===== config.mk =====
export PLATFORM = ihp-sg13g2
export DESIGN_NAME = hazard_stall_controller
export DESIGN_NICKNAME = d
export VERILOG_FILES = /design/src/rtl/hazard_stall_controller.sv
export SDC_FILE = /design/constraint.sdc
export NUM_CORES = 1
export LEC_CHECK = 0
export BUFFER_PORTS_ARGS = -buffer_cell sg13g2_buf_1
export CAP_MARGIN = 25
export CORE_UTILIZATION = 52
export CTS_CLUSTER_SIZE = 7
export DETAILED_ROUTE_END_ITERATION = 6
export PLACE_DENSITY_LB_ADDON = 0.1
export SLEW_MARGIN = 20
export SYNTH_ARGS = -nofsm -noshare
export SYNTH_HDL_FRONTEND = slang
export SYNTH_SLANG_ARGS = --single-unit

===== constraint.sdc =====
create_clock -name clk -period 3.3 [get_ports clk]
set_clock_uncertainty 0.1 [all_clocks]
set_input_delay 0.495 -clock clk [delete_from_list [all_inputs] [get_ports clk]]
set_output_delay 0.495 -clock clk [all_outputs]
set_load 0.03 [all_outputs]

===== src/rtl/hazard_stall_controller.sv =====
// Pipeline hazard sequencer: load-use bubble, multiply/divide freeze, branch flush,
// and a saturating count of cycles in which the PC was held.
module hazard_stall_controller #(
   parameter int REG_ADDR_W = 5,
   parameter int MD_LATENCY = 4
) (
   input  logic                  clk,
   input  logic                  reset,
   input  logic [REG_ADDR_W-1:0] IF_ID_RegRs,
   input  logic [REG_ADDR_W-1:0] IF_ID_RegRt,
   input  logic                  IF_ID_UsesRt,
   input  logic [REG_ADDR_W-1:0] ID_EX_RegRt,
   input  logic                  ID_EX_MemRead,
   input  logic                  ID_EX_MulDiv,
   input  logic                  EX_BranchTaken,
   output logic                  PC_Write,
   output logic                  IF_ID_Write,
   output logic                  ID_EX_Write,
   output logic                  ID_EX_Bubble,
   output logic                  EX_MEM_Bubble,
   output logic                  IF_ID_Flush,
   output logic                  ID_EX_Flush,
   output logic                  MD_Start,
   output logic                  MD_Busy,
   output logic [15:0]           StallCycles
);

   typedef enum logic {RUN, MD_WAIT} state_t;

   localparam logic [7:0] MD_LOAD = 8'(MD_LATENCY - 1);

   state_t      state_q, state_d;
   logic [7:0]  md_cnt_q, md_cnt_d;
   logic [15:0] stall_cycles_q, stall_cycles_d;
   logic        load_use;

   // A zero destination never creates a dependency (r0 is hardwired).
   assign load_use = ID_EX_MemRead && (ID_EX_RegRt != '0) &&
                     ((ID_EX_RegRt == IF_ID_RegRs) ||
                      (IF_ID_UsesRt && (ID_EX_RegRt == IF_ID_RegRt)));

   always_comb begin
      PC_Write      = 1'b1;
      IF_ID_Write   = 1'b1;
      ID_EX_Write   = 1'b1;
      ID_EX_Bubble  = 1'b0;
      EX_MEM_Bubble = 1'b0;
      IF_ID_Flush   = 1'b0;
      ID_EX_Flush   = 1'b0;
      MD_Start      = 1'b0;
      MD_Busy       = 1'b0;
      state_d       = state_q;
      md_cnt_d      = md_cnt_q;

      if (!reset) begin
         case (state_q)
            RUN: begin
               if (EX_BranchTaken) begin
                  IF_ID_Flush = 1'b1;
                  ID_EX_Flush = 1'b1;
               end else if (ID_EX_MulDiv) begin
                  MD_Start      = 1'b1;
                  PC_Write      = 1'b0;
                  IF_ID_Write   = 1'b0;
                  ID_EX_Write   = 1'b0;
                  EX_MEM_Bubble = 1'b1;
                  state_d       = MD_WAIT;
                  md_cnt_d      = MD_LOAD;
               end else if (load_use) begin
                  PC_Write     = 1'b0;
                  IF_ID_Write  = 1'b0;
                  ID_EX_Bubble = 1'b1;
               end
            end
            MD_WAIT: begin
               MD_Busy = 1'b1;
               // On the final count the freeze drops so EX/MEM captures the result;
               // the still-asserted ID_EX_MulDiv is not looked at in this state.
               if (md_cnt_q != 8'd0) begin
                  PC_Write      = 1'b0;
                  IF_ID_Write   = 1'b0;
                  ID_EX_Write   = 1'b0;
                  EX_MEM_Bubble = 1'b1;
                  md_cnt_d      = md_cnt_q - 8'd1;
               end else begin
                  state_d = RUN;
               end
            end
            default: state_d = RUN;
         endcase
      end
   end

   always_comb begin
      stall_cycles_d = stall_cycles_q;
      if (!PC_Write && (stall_cycles_q != 16'hFFFF))
         stall_cycles_d = stall_cycles_q + 16'd1;
   end

   always_ff @(posedge clk) begin
      if (reset) begin
         state_q        <= RUN;
         md_cnt_q       <= 8'd0;
         stall_cycles_q <= 16'd0;
      end else begin
         state_q        <= state_d;
         md_cnt_q       <= md_cnt_d;
         stall_cycles_q <= stall_cycles_d;
      end
   end

   assign StallCycles = stall_cycles_q;

endmodule


=== Word level (Yosys, flattened, before mapping) ===
Index checks and enable logic that the tools add are counted.
Widths: inputs -> output; s select.

* Output and inout port bits: 25
* Logic and storage cells: 52
* Register bits after elaboration: 25

* Bitwise gates (word level): 1
* Eq/ne operators: 6
* Reductions and logical operators: 9
* Add/sub/neg operators: 2
* Mux-type cells: 31

{| class="wikitable"
|+ Operators with widths
! operator !! number
|-
| $mux 1 || 24
|-
| $mux 8 || 3
|-
| $add 16x1->16 const B || 1
|-
| $ne 16x16->1 const B || 1
|-
| $pmux 8 s2 || 1
|-
| $eq 5x5->1 || 2
|-
| $reduce_bool 8->1 || 1
|-
| $sub 8x1->8 const B || 1
|-
| $pmux 1 s2 || 3
|-
| $reduce_bool 5->1 || 1
|-
| $logic_and 1x1->1 || 4
|-
| $ne 2x2->1 const B || 2
|-
| $reduce_and 3->1 || 1
|-
| $ne 2x1->1 const B || 1
|-
| $logic_not 1->1 || 1
|-
| $logic_or 1x1->1 || 1
|-
| $not 1->1 || 1
|}

=== Longest topological paths before layout ===
Gate-level depths: netlist of the first run.

* Depth after elaboration: 11
* Depth in mapped cells: 9
* Depth with buffers taken out: 6

=== Worst setup path before layout of the first run ===
No wires, ideal clock.

* Path kind: input-to-output
* Start point: input port ID_EX_RegRt[4]
* End point: output port PC_Write
* Data required time: 2,705 ps
* Path buffers: 1
* Stages on the path: 7
* Setup slack: 1,322 ps
* Arrival time: 1,383 ps
* Cell sequence: xor2_1 nor4_1 a22oi_1 o21ai_1 and2_1 inv_1 buf_1

* Cells in the longest elaborated chain, start to end: 9

{| class="wikitable"
|+ Ends and longest elaborated chain
! item !! line !! text
|-
| from (decl) || 12 || <nowiki>input logic [REG_ADDR_W-1:0] ID_EX_RegRt,</nowiki>
|-
| $eq 5x5->1 || 40 || <nowiki>(IF_ID_UsesRt && (ID_EX_RegRt == IF_ID_RegRt)));</nowiki>
|-
| $logic_and 1x1->1 || 40 ||
|-
| $logic_or 1x1->1 || 39 || <nowiki>((ID_EX_RegRt == IF_ID_RegRs) ||</nowiki>
|-
| $logic_and 1x1->1 * || 38 || <nowiki>assign load_use = ID_EX_MemRead && (ID_EX_RegRt != '0) &&</nowiki>
|-
| $mux 1 * (3 in a row) || n/a ||
|-
| $pmux 1 s2 * || n/a ||
|-
| $mux 1 * || n/a ||
|-
| to (decl) || 16 || <nowiki>output logic PC_Write,</nowiki>
|}

Every way passes the cells marked *; elsewhere a longest branch is shown, timed or not.

=== Final worst setup path of the first run ===
* Start point: input port ID_EX_RegRt[4]
* End point: output port PC_Write

* Cells in the longest elaborated chain, start to end: 9

{| class="wikitable"
|+ Ends and longest elaborated chain
! item !! line !! text
|-
| $eq 5x5->1 || 40 ||
|-
| $logic_and 1x1->1 || 40 ||
|-
| $logic_or 1x1->1 || 39 ||
|-
| $logic_and 1x1->1 * || 38 ||
|-
| $mux 1 * || 69 || <nowiki>end else if (load_use) begin</nowiki>
|-
| $mux 1 * || 61 || <nowiki>end else if (ID_EX_MulDiv) begin</nowiki>
|-
| $mux 1 * || 58 || <nowiki>if (EX_BranchTaken) begin</nowiki>
|-
| $pmux 1 s2 * || 56 || <nowiki>case (state_q)</nowiki>
|-
| $mux 1 * || 55 || <nowiki>if (!reset) begin</nowiki>
|}

Marks and branches as above.

==> results.cfg, run 1 <==
[status]
status = finished, final reports clean

[worst_hold_path]
worstHoldPathCells = 2
whs_endpoint = md_cnt_q[7]
min_from = md_cnt_q[7]
min_path_type = reg2reg

[finish]
stdcell_count = 264
drive_above_1_share_pct = 3.79
syn_to_final_growth_pct = 16.8
diodes = 0
fillers = 304
stdcell_area_sq_mm = 0.00336
utilization_pct = 63.3
nets = 284

[clock_tree]
cts_setup_buffers = 0
hold_buffers = 0
cts_tree = done
cts_buffer_depth = 2
ctsResizeCount = 0
numCtsBuffers = 5
htreeDepth = 2
clk_pin_slew_worst_paths_ps = 50
cts_sinks = 25
cts_root_buf = buf_4
clk_latency_ps = 200

[logic_synthesis]
syn_area_sq_mm = 0.00288
ys_ff_latch = 25
syn_inst = 188
synthTopCellsByCount = dfrbpq_1, o21ai_1, inv_1
synth_area_leaders = dfrbpq_1, o21ai_1, a21oi_1
ys.flop_type = dfrbpq_1
ys_seq_area_share_pct = 42.5
synth_top_area_cell = dfrbpq_1
synth_top_area_share_pct = 42.5
synth.distinct_cells = 33
synth_warnings = 1
synth.avg_cell_area_sq_um = 15.3
yosysMostFrequentCell = dfrbpq_1

[floorplan]
taps = 0
dieArea_sq_mm = 0.0120
die_height_um = 109
pin_count = 46
initial_utilization_pct = 54.2
num_rows = 19
die_width_um = 109
coreArea_sq_mm = 0.00531

[placement]
placed_cells = 256
dp_hpwl_um = 4080
post_dp_cell_area_sq_mm = 0.00327
port_buffers = 45
pre_cts_slack_ps = 1230
gp_congestion = 0.531

[critical_path]
rrSetupSlack_ps = 1510
setup.worst_path.class = in2out
crit_chain = buf_1, xor2_1, nor4_1, a22oi_1, o21ai_1, and2_1, inv_1, buf_1
reg2reg_from = StallCycles[1]
critPathRequiredTime_ps = 2700
path_max_fanout = 3
crit_slowest_cell = nor4_1
rr_worst_depth = 8
arrival_ps = 1480
cpMostUsedCell = buf_1
endpoint_kind = output port
cp-start-kind = primary input
reg2reg_to = StallCycles[2]
max_stage_delay_ps = 210

[timing]
fin_crit_ps = 2070
fmax_mhz = 482
rsz0062_at_grt = no
fin_ws_ps = 1230
hold_viol = 0
worst_slew_pin_slew_ps = 334
fin_crit_sh_pct = 62.9
drv_fanout = 0
relSlewSlack_pct = 86.7
slew_violations = 0
finalSetupTns_ps = 0
setup_viol = 0

[grt]
grt_remaining_overflow = 0
grt_pass1_vias = 1442
grt_max_degree = 9
antenna_found_initial = 0
grt_pass1_wl_um = 8390
track_usage_pct = 6.12

[power_and_ir_drop]
p_leak_nw = 130
peakVddDrop_uv = 1300
power_density_mw_per_mm2 = 186

[route]
ant_nets = 0
dr.pass1.iters = 4
via_count = 1407
first_iter_violations = 26
drc = 0
wire_per_inst_um = 19.3
viasPerCell = 5.33
routed_wl_um = 5100

[run]
drv_cap = 0
-- flip-flops by register name, summed over array words and instances, names as in the netlist --
register,cells
md_cnt_q,8
state_q,1
StallCycles,16
-- placed cells by master (no fill, tap or decap) --
cell | Yosys | layout
and4_1 | 2 | 2
a22oi_1 | 7 | 7
nand3_1 | 4 | 4
nand2b_1 | 3 | 3
nor2_1 | 14 | 14
a21o_1 | 1 | 1
nor2b_1 | 5 | 5
nor2_2 | 2 | 2
a221oi_1 | 2 | 2
tiehi | 1 | 25
and2_1 | 4 | 4
nor4_1 | 5 | 5
buf_1 | 5 | 53
or3_1 | 9 | 9
nor3_1 | 6 | 6
and3_1 | 1 | 1
nor4_2 | 1 | 1
and3_2 | 1 | 1
a21oi_1 | 15 | 15
xor2_1 | 9 | 9
xnor2_1 | 2 | 2
inv_1 | 16 | 19
nor3_2 | 1 | 1
nand2_1 | 13 | 13
or4_1 | 1 | 1
or2_1 | 1 | 1
buf_4 | 1 | 5
o21ai_1 | 19 | 19
nand3b_1 | 5 | 5
nand4_1 | 4 | 4
dfrbpq_1 | 25 | 25
-- power breakdown --
group	switching [mW]	total, mW	internal [mW]
Clock	0.0682	0.127	0.0588
Sequential	0.00527	0.425	0.419
Combinational	0.0467	0.0737	0.0270
-- worst max path at each step --
stage,endpoint,cells after the start,slack [ps],start
finish,PC_Write,8,1230,ID_EX_RegRt[4]
global route,IF_ID_Write,8,1140,ID_EX_RegRt[2]
CTS,IF_ID_Write,8,1240,ID_EX_RegRt[4]
detailed placement,StallCycles[2],9,1230,ID_EX_RegRt[4]
global placement,PC_Write,8,1260,ID_EX_RegRt[4]
floorplan,PC_Write,7,1320,ID_EX_RegRt[4]
-- per-layer routing --
layer	wire length, um	vias to the layer above	GRT usage (%)
Metal1	-	799	-
Metal2	2930	597	15.9
Metal5	0	-	0
Metal3	2140	11	9.45
Metal4	29	0	0
-- metrics by stage --
stage	hold slack [ps]	power, mW
after floorplan	155	0.491
after global placement	171	0.503
after detailed placement	178	0.503
after CTS	193	0.629
after global routing	212	0.651
final	187	0.625
-- logic make-up (layout without fill, tap and decap cells) --
kind of cell,after synthesis,count (layout),synth area share (%)
simple gates,82,82,28.1
other cells,1,25,0.252
buf+inv,25,77,8.76
flops,25,25,42.5
xor+xnor,11,11,5.55
compound gates,44,44,14.8
-- layout make-up --
cell class | instances | area [sq um] | share of cell area, %
Multi-Input combinational cell | 137 | 1400 | 41.5
Clock inverter | 3 | 16.3 | 0.486
Tie cell | 25 | 181 | 5.40
Sequential cell | 25 | 1220 | 36.4
Timing Repair Buffer | 53 | 385 | 11.4
Clock buffer | 5 | 72.6 | 2.16
Inverter | 16 | 87.1 | 2.59
-- critical path, delay by kind of cell --
family | cells | cell delay, ps
and+or+nand+nor | 2 | 350
xor gates and xnor gates | 1 | 110
buffers and inverters | 3 | 250
AOI/OAI and AO/OA | 2 | 260
Power figures use the tool's default switching activity.
==> run 2, diff against run 1 <==
Settings changed: ABC_AREA set to 1, CORE_UTILIZATION 52 to 48.
Clock period 3.3 ns to 1.8 ns, I/O delays scaled along.
==> run 2 against run 1 <==
Sequential cell count stayed put. Die area is 3.5% higher. Sequential power is 83% higher. Synthesized cell count is 4.8% higher. Critical endpoint is now StallCycles[8]. Largest power group unchanged.
==> results.cfg, run 2 <==
[grt]
antenna_found_initial = 0
track_usage_pct = 6.22
grt_max_degree = 9
grt_remaining_overflow = 0
grt_pass1_vias = 1506
grt_pass1_wl_um = 8700

[status]
status = finished, final reports clean

[floorplan]
dieArea_sq_mm = 0.0124
taps = 0
num_rows = 19
die_height_um = 111
initial_utilization_pct = 51.3
coreArea_sq_mm = 0.00545
die_width_um = 111
pin_count = 46

[logic_synthesis]
synth_top_area_cell = dfrbpq_1
ys.flop_type = dfrbpq_1
ys_ff_latch = 25
yosysMostFrequentCell = nand2_1
synth_top_area_share_pct = 43.8
synth.distinct_cells = 27
syn_area_sq_mm = 0.00280
synthTopCellsByCount = nand2_1, dfrbpq_1, nor2_1
ys_seq_area_share_pct = 43.8
synth_warnings = 1
synth_area_leaders = dfrbpq_1, nand2_1, nor2_1
synth.avg_cell_area_sq_um = 14.2
syn_inst = 197

[clock_tree]
cts_sinks = 25
numCtsBuffers = 5
cts_tree = done
clk_pin_slew_worst_paths_ps = 50
cts_buffer_depth = 2
clk_latency_ps = 200
cts_root_buf = buf_4
htreeDepth = 2

[power_and_ir_drop]
power_density_mw_per_mm2 = 323
p_leak_nw = 125
sequentialPowerShare_pct = 65.1
swShare_pct = 20.1
peakVddDrop_uv = 3430
p_sw_mw = 0.239
total_power_mw = 1.19
p_clk_share_pct = 19.9
pwr-share-comb_pct = 14.9
p_int_mw = 0.951

[route]
drc = 0
drt-metal2-wl_um = 2850
wl_metal4_um = 148
wire_per_inst_um = 18.6
via_count = 1544
first_iter_violations = 92
viasPerCell = 5.05
routed_wl_um = 5700
dr.pass1.iters = 4
ant_nets = 0
route.metal3.wl_um = 2700

[timing]
worst_slew_pin_slew_ps = 237
finalSetupTns_ps = 0
setup_viol = 0
relSlewSlack_pct = 90.6
hold_viol = 0
fin_crit_sh_pct = 94.9
fin_ws_ps = 92.1
fin_crit_ps = 1710
whs_ps = 176
rsz0062_at_grt = yes
drv_fanout = 0
slew_violations = 0
fmax_mhz = 586

[finish]
stdcell_area_sq_mm = 0.00368
largest_reg_flops = 16
syn_to_final_growth_pct = 31.7
layout_common_cells = buf_1, tiehi, nand2_1, inv_1, dfrbpq_1
drive_above_1_share_pct = 13.4
layout_commonest_cell = buf_1
diodes = 0
nets = 326
utilization_pct = 67.6
stdcell_count = 306

[placement]
pre_cts_slack_ps = 0.508
post_dp_cell_area_sq_mm = 0.00331
port_buffers = 45
placed_cells = 274
gp_congestion = 0.496
dp_hpwl_um = 4200

[worst_hold_path]
min_path_type = in2reg

[critical_path]
max_stage_delay_ps = 200
setup.worst_path.class = reg2reg
crit_slowest_cell = dfrbpq_2
cp-start-kind = flop
path_max_fanout = 7
crit_chain = nand2_2, nor3_2, nand4_1, nor3_2, nand4_1, nor3_2, nand3_1, buf_4, buf_8, nand3_1, buf_1, a21oi_1
rrSetupSlack_ps = 90
cpMostUsedCell = nor3_2
critPathRequiredTime_ps = 1780
endpoint_kind = flop
arrival_ps = 1690

[run]
drv_cap = 0
## run 2: layer usage
metal	up-vias	global-route usage, %	part of all wire [%]
Metal1	855	-	-
Metal4	0	0	2.6
Metal3	27	10.8	47
Metal2	662	14.4	50
Metal5	-	0	0
## run 2: timing repair
action	in CTS	in global routing
setup endpoints to repair	4	27
gates cloned	0	0
setup buffers	2	24
pin swaps	2	15
resized for setup	4	23
hold buffers	0	0
## run 2: critical path, delay by kind of cell (launching register included)
kind | cells | cell delay, ps
simple gates | 8 | 970
buf+inv | 3 | 270
flops | 1 | 200
compound gates | 1 | 50
## run 2: path summary, 6_finish.rpt
kind,endpoint,startpoint,cells past startpoint
hold reg to reg,md_cnt_q[7],md_cnt_q[7],1
setup reg to reg,StallCycles[8],StallCycles[0],12
hold / removal,md_cnt_q[6],reset,2
setup / recovery,StallCycles[8],StallCycles[0],12
## run 2: cells by family (layout without fill, tap and decap cells)
family | count (synthesis) | after routing | share of synthesized area (%)
AND/OR/NAND/NOR | 102 | 102 | 31.8
XOR/XNOR | 11 | 11 | 5.71
buffers and inverters | 28 | 113 | 8.05
flip-flops | 25 | 25 | 43.8
AO/OA/AOI/OAI | 30 | 30 | 10.4
other | 1 | 25 | 0.260
## run 2: final cells by class
| cell class | count | area, sq um |
|---|---|---|
| timing repair buffer | 85 | 680 |
| fill | 290 | 1770 |
| inverter | 20 | 112 |
| clock buffer | 5 | 72.6 |
| multi-input combinational | 143 | 1380 |
| clock inverter | 3 | 16.3 |
| tie | 25 | 181 |
| sequential | 25 | 1230 |
## run 2: power by group through the flow
stage               Sequential (mW)  Combinational [mW]  Clock (mW)
floorplan                     0.789              0.0872           0
finish                        0.776               0.178       0.237
CTS                           0.774               0.139       0.243
global route                  0.775               0.197       0.268
global placement              0.785               0.133           0
detailed placement            0.785               0.134           0
==> run 3, diff against run 2 <==
Settings changed: CELL_PAD_IN_SITES_DETAIL_PLACEMENT set to 0, CELL_PAD_IN_SITES_GLOBAL_PLACEMENT set to 2, CORE_UTILIZATION 48 to 29.
==> run 3 against run 2 <==
Power decreased by 2.1%. Register-to-register slack is essentially flat. Core utilization down 28 points. First-iteration DRC count down 49%. Combinational power decreased by 14%. Final area shrank 1.4%. Sequential power about the same. Via count down 4.6%. Cell count shrank 1.6%. Critical path depth stayed put. Die area is 43% higher. Non-clock buffer count is 5 lower. Critical path type unchanged. Critical endpoint is now StallCycles[2].
==> results.cfg, run 3 (synthesis results as in run 2) <==
[grt]
track_usage_pct = 4.46
grt_pass1_vias = 1503
use_metal4_pct = 0
antenna_found_initial = 0
grt_pass1_wl_um = 8870
busiest_layer = Metal2
metal2_usage_pct = 10.1
grt_use_metal3_pct = 7.99
grt_max_degree = 9
grt_remaining_overflow = 0

[finish]
layout_common_cells = buf_1, nand2_1, tiehi, dfrbpq_1, inv_1
nets = 321
largest_reg_flops = 16
layout_commonest_cell = buf_1
drive_above_1_share_pct = 13.0
syn_to_final_growth_pct = 29.9
diodes = 0

[critical_path]
reg2reg_to = StallCycles[2]
reg2reg_from = StallCycles[0]
path_max_fanout = 5
setup.worst_path.class = reg2reg
crit_slowest_cell = dfrbpq_2
rr_worst_depth = 12
cpMostUsedCell = nor3_2
startpoint = StallCycles[0]
crit_chain = nand2_2, nor3_2, nand4_1, nor3_2, nand4_1, nor3_2, nand3_1, buf_4, buf_8, nand2_1, nand2_1, nor2b_1
cp-start-kind = flop
arrival_ps = 1690
endpoint_kind = flop
rrSetupSlack_ps = 90
max_stage_delay_ps = 200
critPathRequiredTime_ps = 1780

[floorplan]
coreArea_sq_mm = 0.00925
initial_utilization_pct = 30.2
dieArea_sq_mm = 0.0177
taps = 0
pin_count = 46
num_rows = 25
die_height_um = 133
die_width_um = 133

[route]
drt-metal2-wl_um = 3080
via_count = 1473
viasPerCell = 4.89
route.metal3.wl_um = 2700
wl_metal4_um = 6
wire_per_inst_um = 19.2
routed_wl_um = 5790
drc = 0
ant_nets = 0
dr.pass1.iters = 4
first_iter_violations = 47

[placement]
pre_cts_slack_ps = -39.8
gp_congestion = 0.466
dp_hpwl_um = 4670
port_buffers = 45

[clock_tree]
clk_latency_ps = 190
cts_root_buf = buf_4
hold_buffers = 0
clk_pin_slew_worst_paths_ps = 50
htreeDepth = 2
numCtsBuffers = 5
cts_buffer_depth = 2
cts_sinks = 25
cts_tree = done

[power_and_ir_drop]
peakVddDrop_uv = 1430
power_density_mw_per_mm2 = 321
p_leak_nw = 356

[timing]
rsz0062_at_grt = yes
worst_slew_pin_slew_ps = 272
fmax_mhz = 585
fin_ws_ps = 90.9
setup_viol = 0
fin_crit_ps = 1710
slew_violations = 0
fin_crit_sh_pct = 94.9
drv_fanout = 0
whs_ps = 194
hold_viol = 0
relSlewSlack_pct = 89.2

[worst_hold_path]
min_path_type = reg2reg
min_from = md_cnt_q[7]
whs_endpoint = md_cnt_q[7]
worstHoldPathCells = 1

[run]
drv_cap = 0

[status]
status = finished, final reports clean
[run 3: per-layer routing]
layer   up-vias  share of wire [%]
Metal1      839                  -
Metal2      632                 53
Metal3        2                 47
Metal5        -                  0
Metal4        0               0.10
[run 3: power breakdown]
group / switching (mW) / internal, mW / total (mW)
Sequential: 0.00691 / 0.768 / 0.775
Combinational: 0.0922 / 0.0606 / 0.153
Clock: 0.130 / 0.108 / 0.238
Total: 0.229 / 0.937 / 1.17
[run 3: worst max path at each step]
stage                                 to  slack, ps  cells after the start
after global routing         ID_EX_Write        -50                     10
after CTS                  EX_MEM_Bubble         10                      9
after global placement    StallCycles[7]         20                     13
after detailed placement  StallCycles[7]        -40                     13
after floorplan           StallCycles[2]        150                     12
final                     StallCycles[2]         90                     12
[run 3: worst max-delay path: cells and delay by family (launching register included)]
family,cells,cell delay [ps]
buffers and inverters,2,200
and+or+nand+nor,10,1090
DFF,1,200
[run 3: repair_timing]
item,in CTS,in global routing
cloned,0,0
gates resized for setup,4,19
setup endpoints to repair,4,17
pin swaps,2,9
setup buffers,2,13
hold endpoints to repair,0,0
[run 3: per-stage QoR]
stage / power (mW) / cell area (sq um) / std cells / TNS (ps) / utilization, %
floorplan: 0.876 / 2970 / 221 / 0 / -
global placement: 0.924 / 3350 / 278 / 0 / 36.2
detailed placement: 0.923 / 3350 / 278 / -154 / 36.2
CTS: 1.16 / 3470 / 288 / 0 / 37.5
global route: 1.22 / 3630 / 301 / -332 / 39.2
finish: 1.17 / 3630 / 301 / 0 / 39.2
[run 3: area by class of cell]
class                           count  area, sq um
Clock inverter                      3         16.3
Timing Repair Buffer               80          637
Fill cell                         632         5620
Sequential cell                    25         1230
Multi-Input combinational cell    143         1370
Clock buffer                        5         72.6
Tie cell                           25          181
Inverter                           20          118
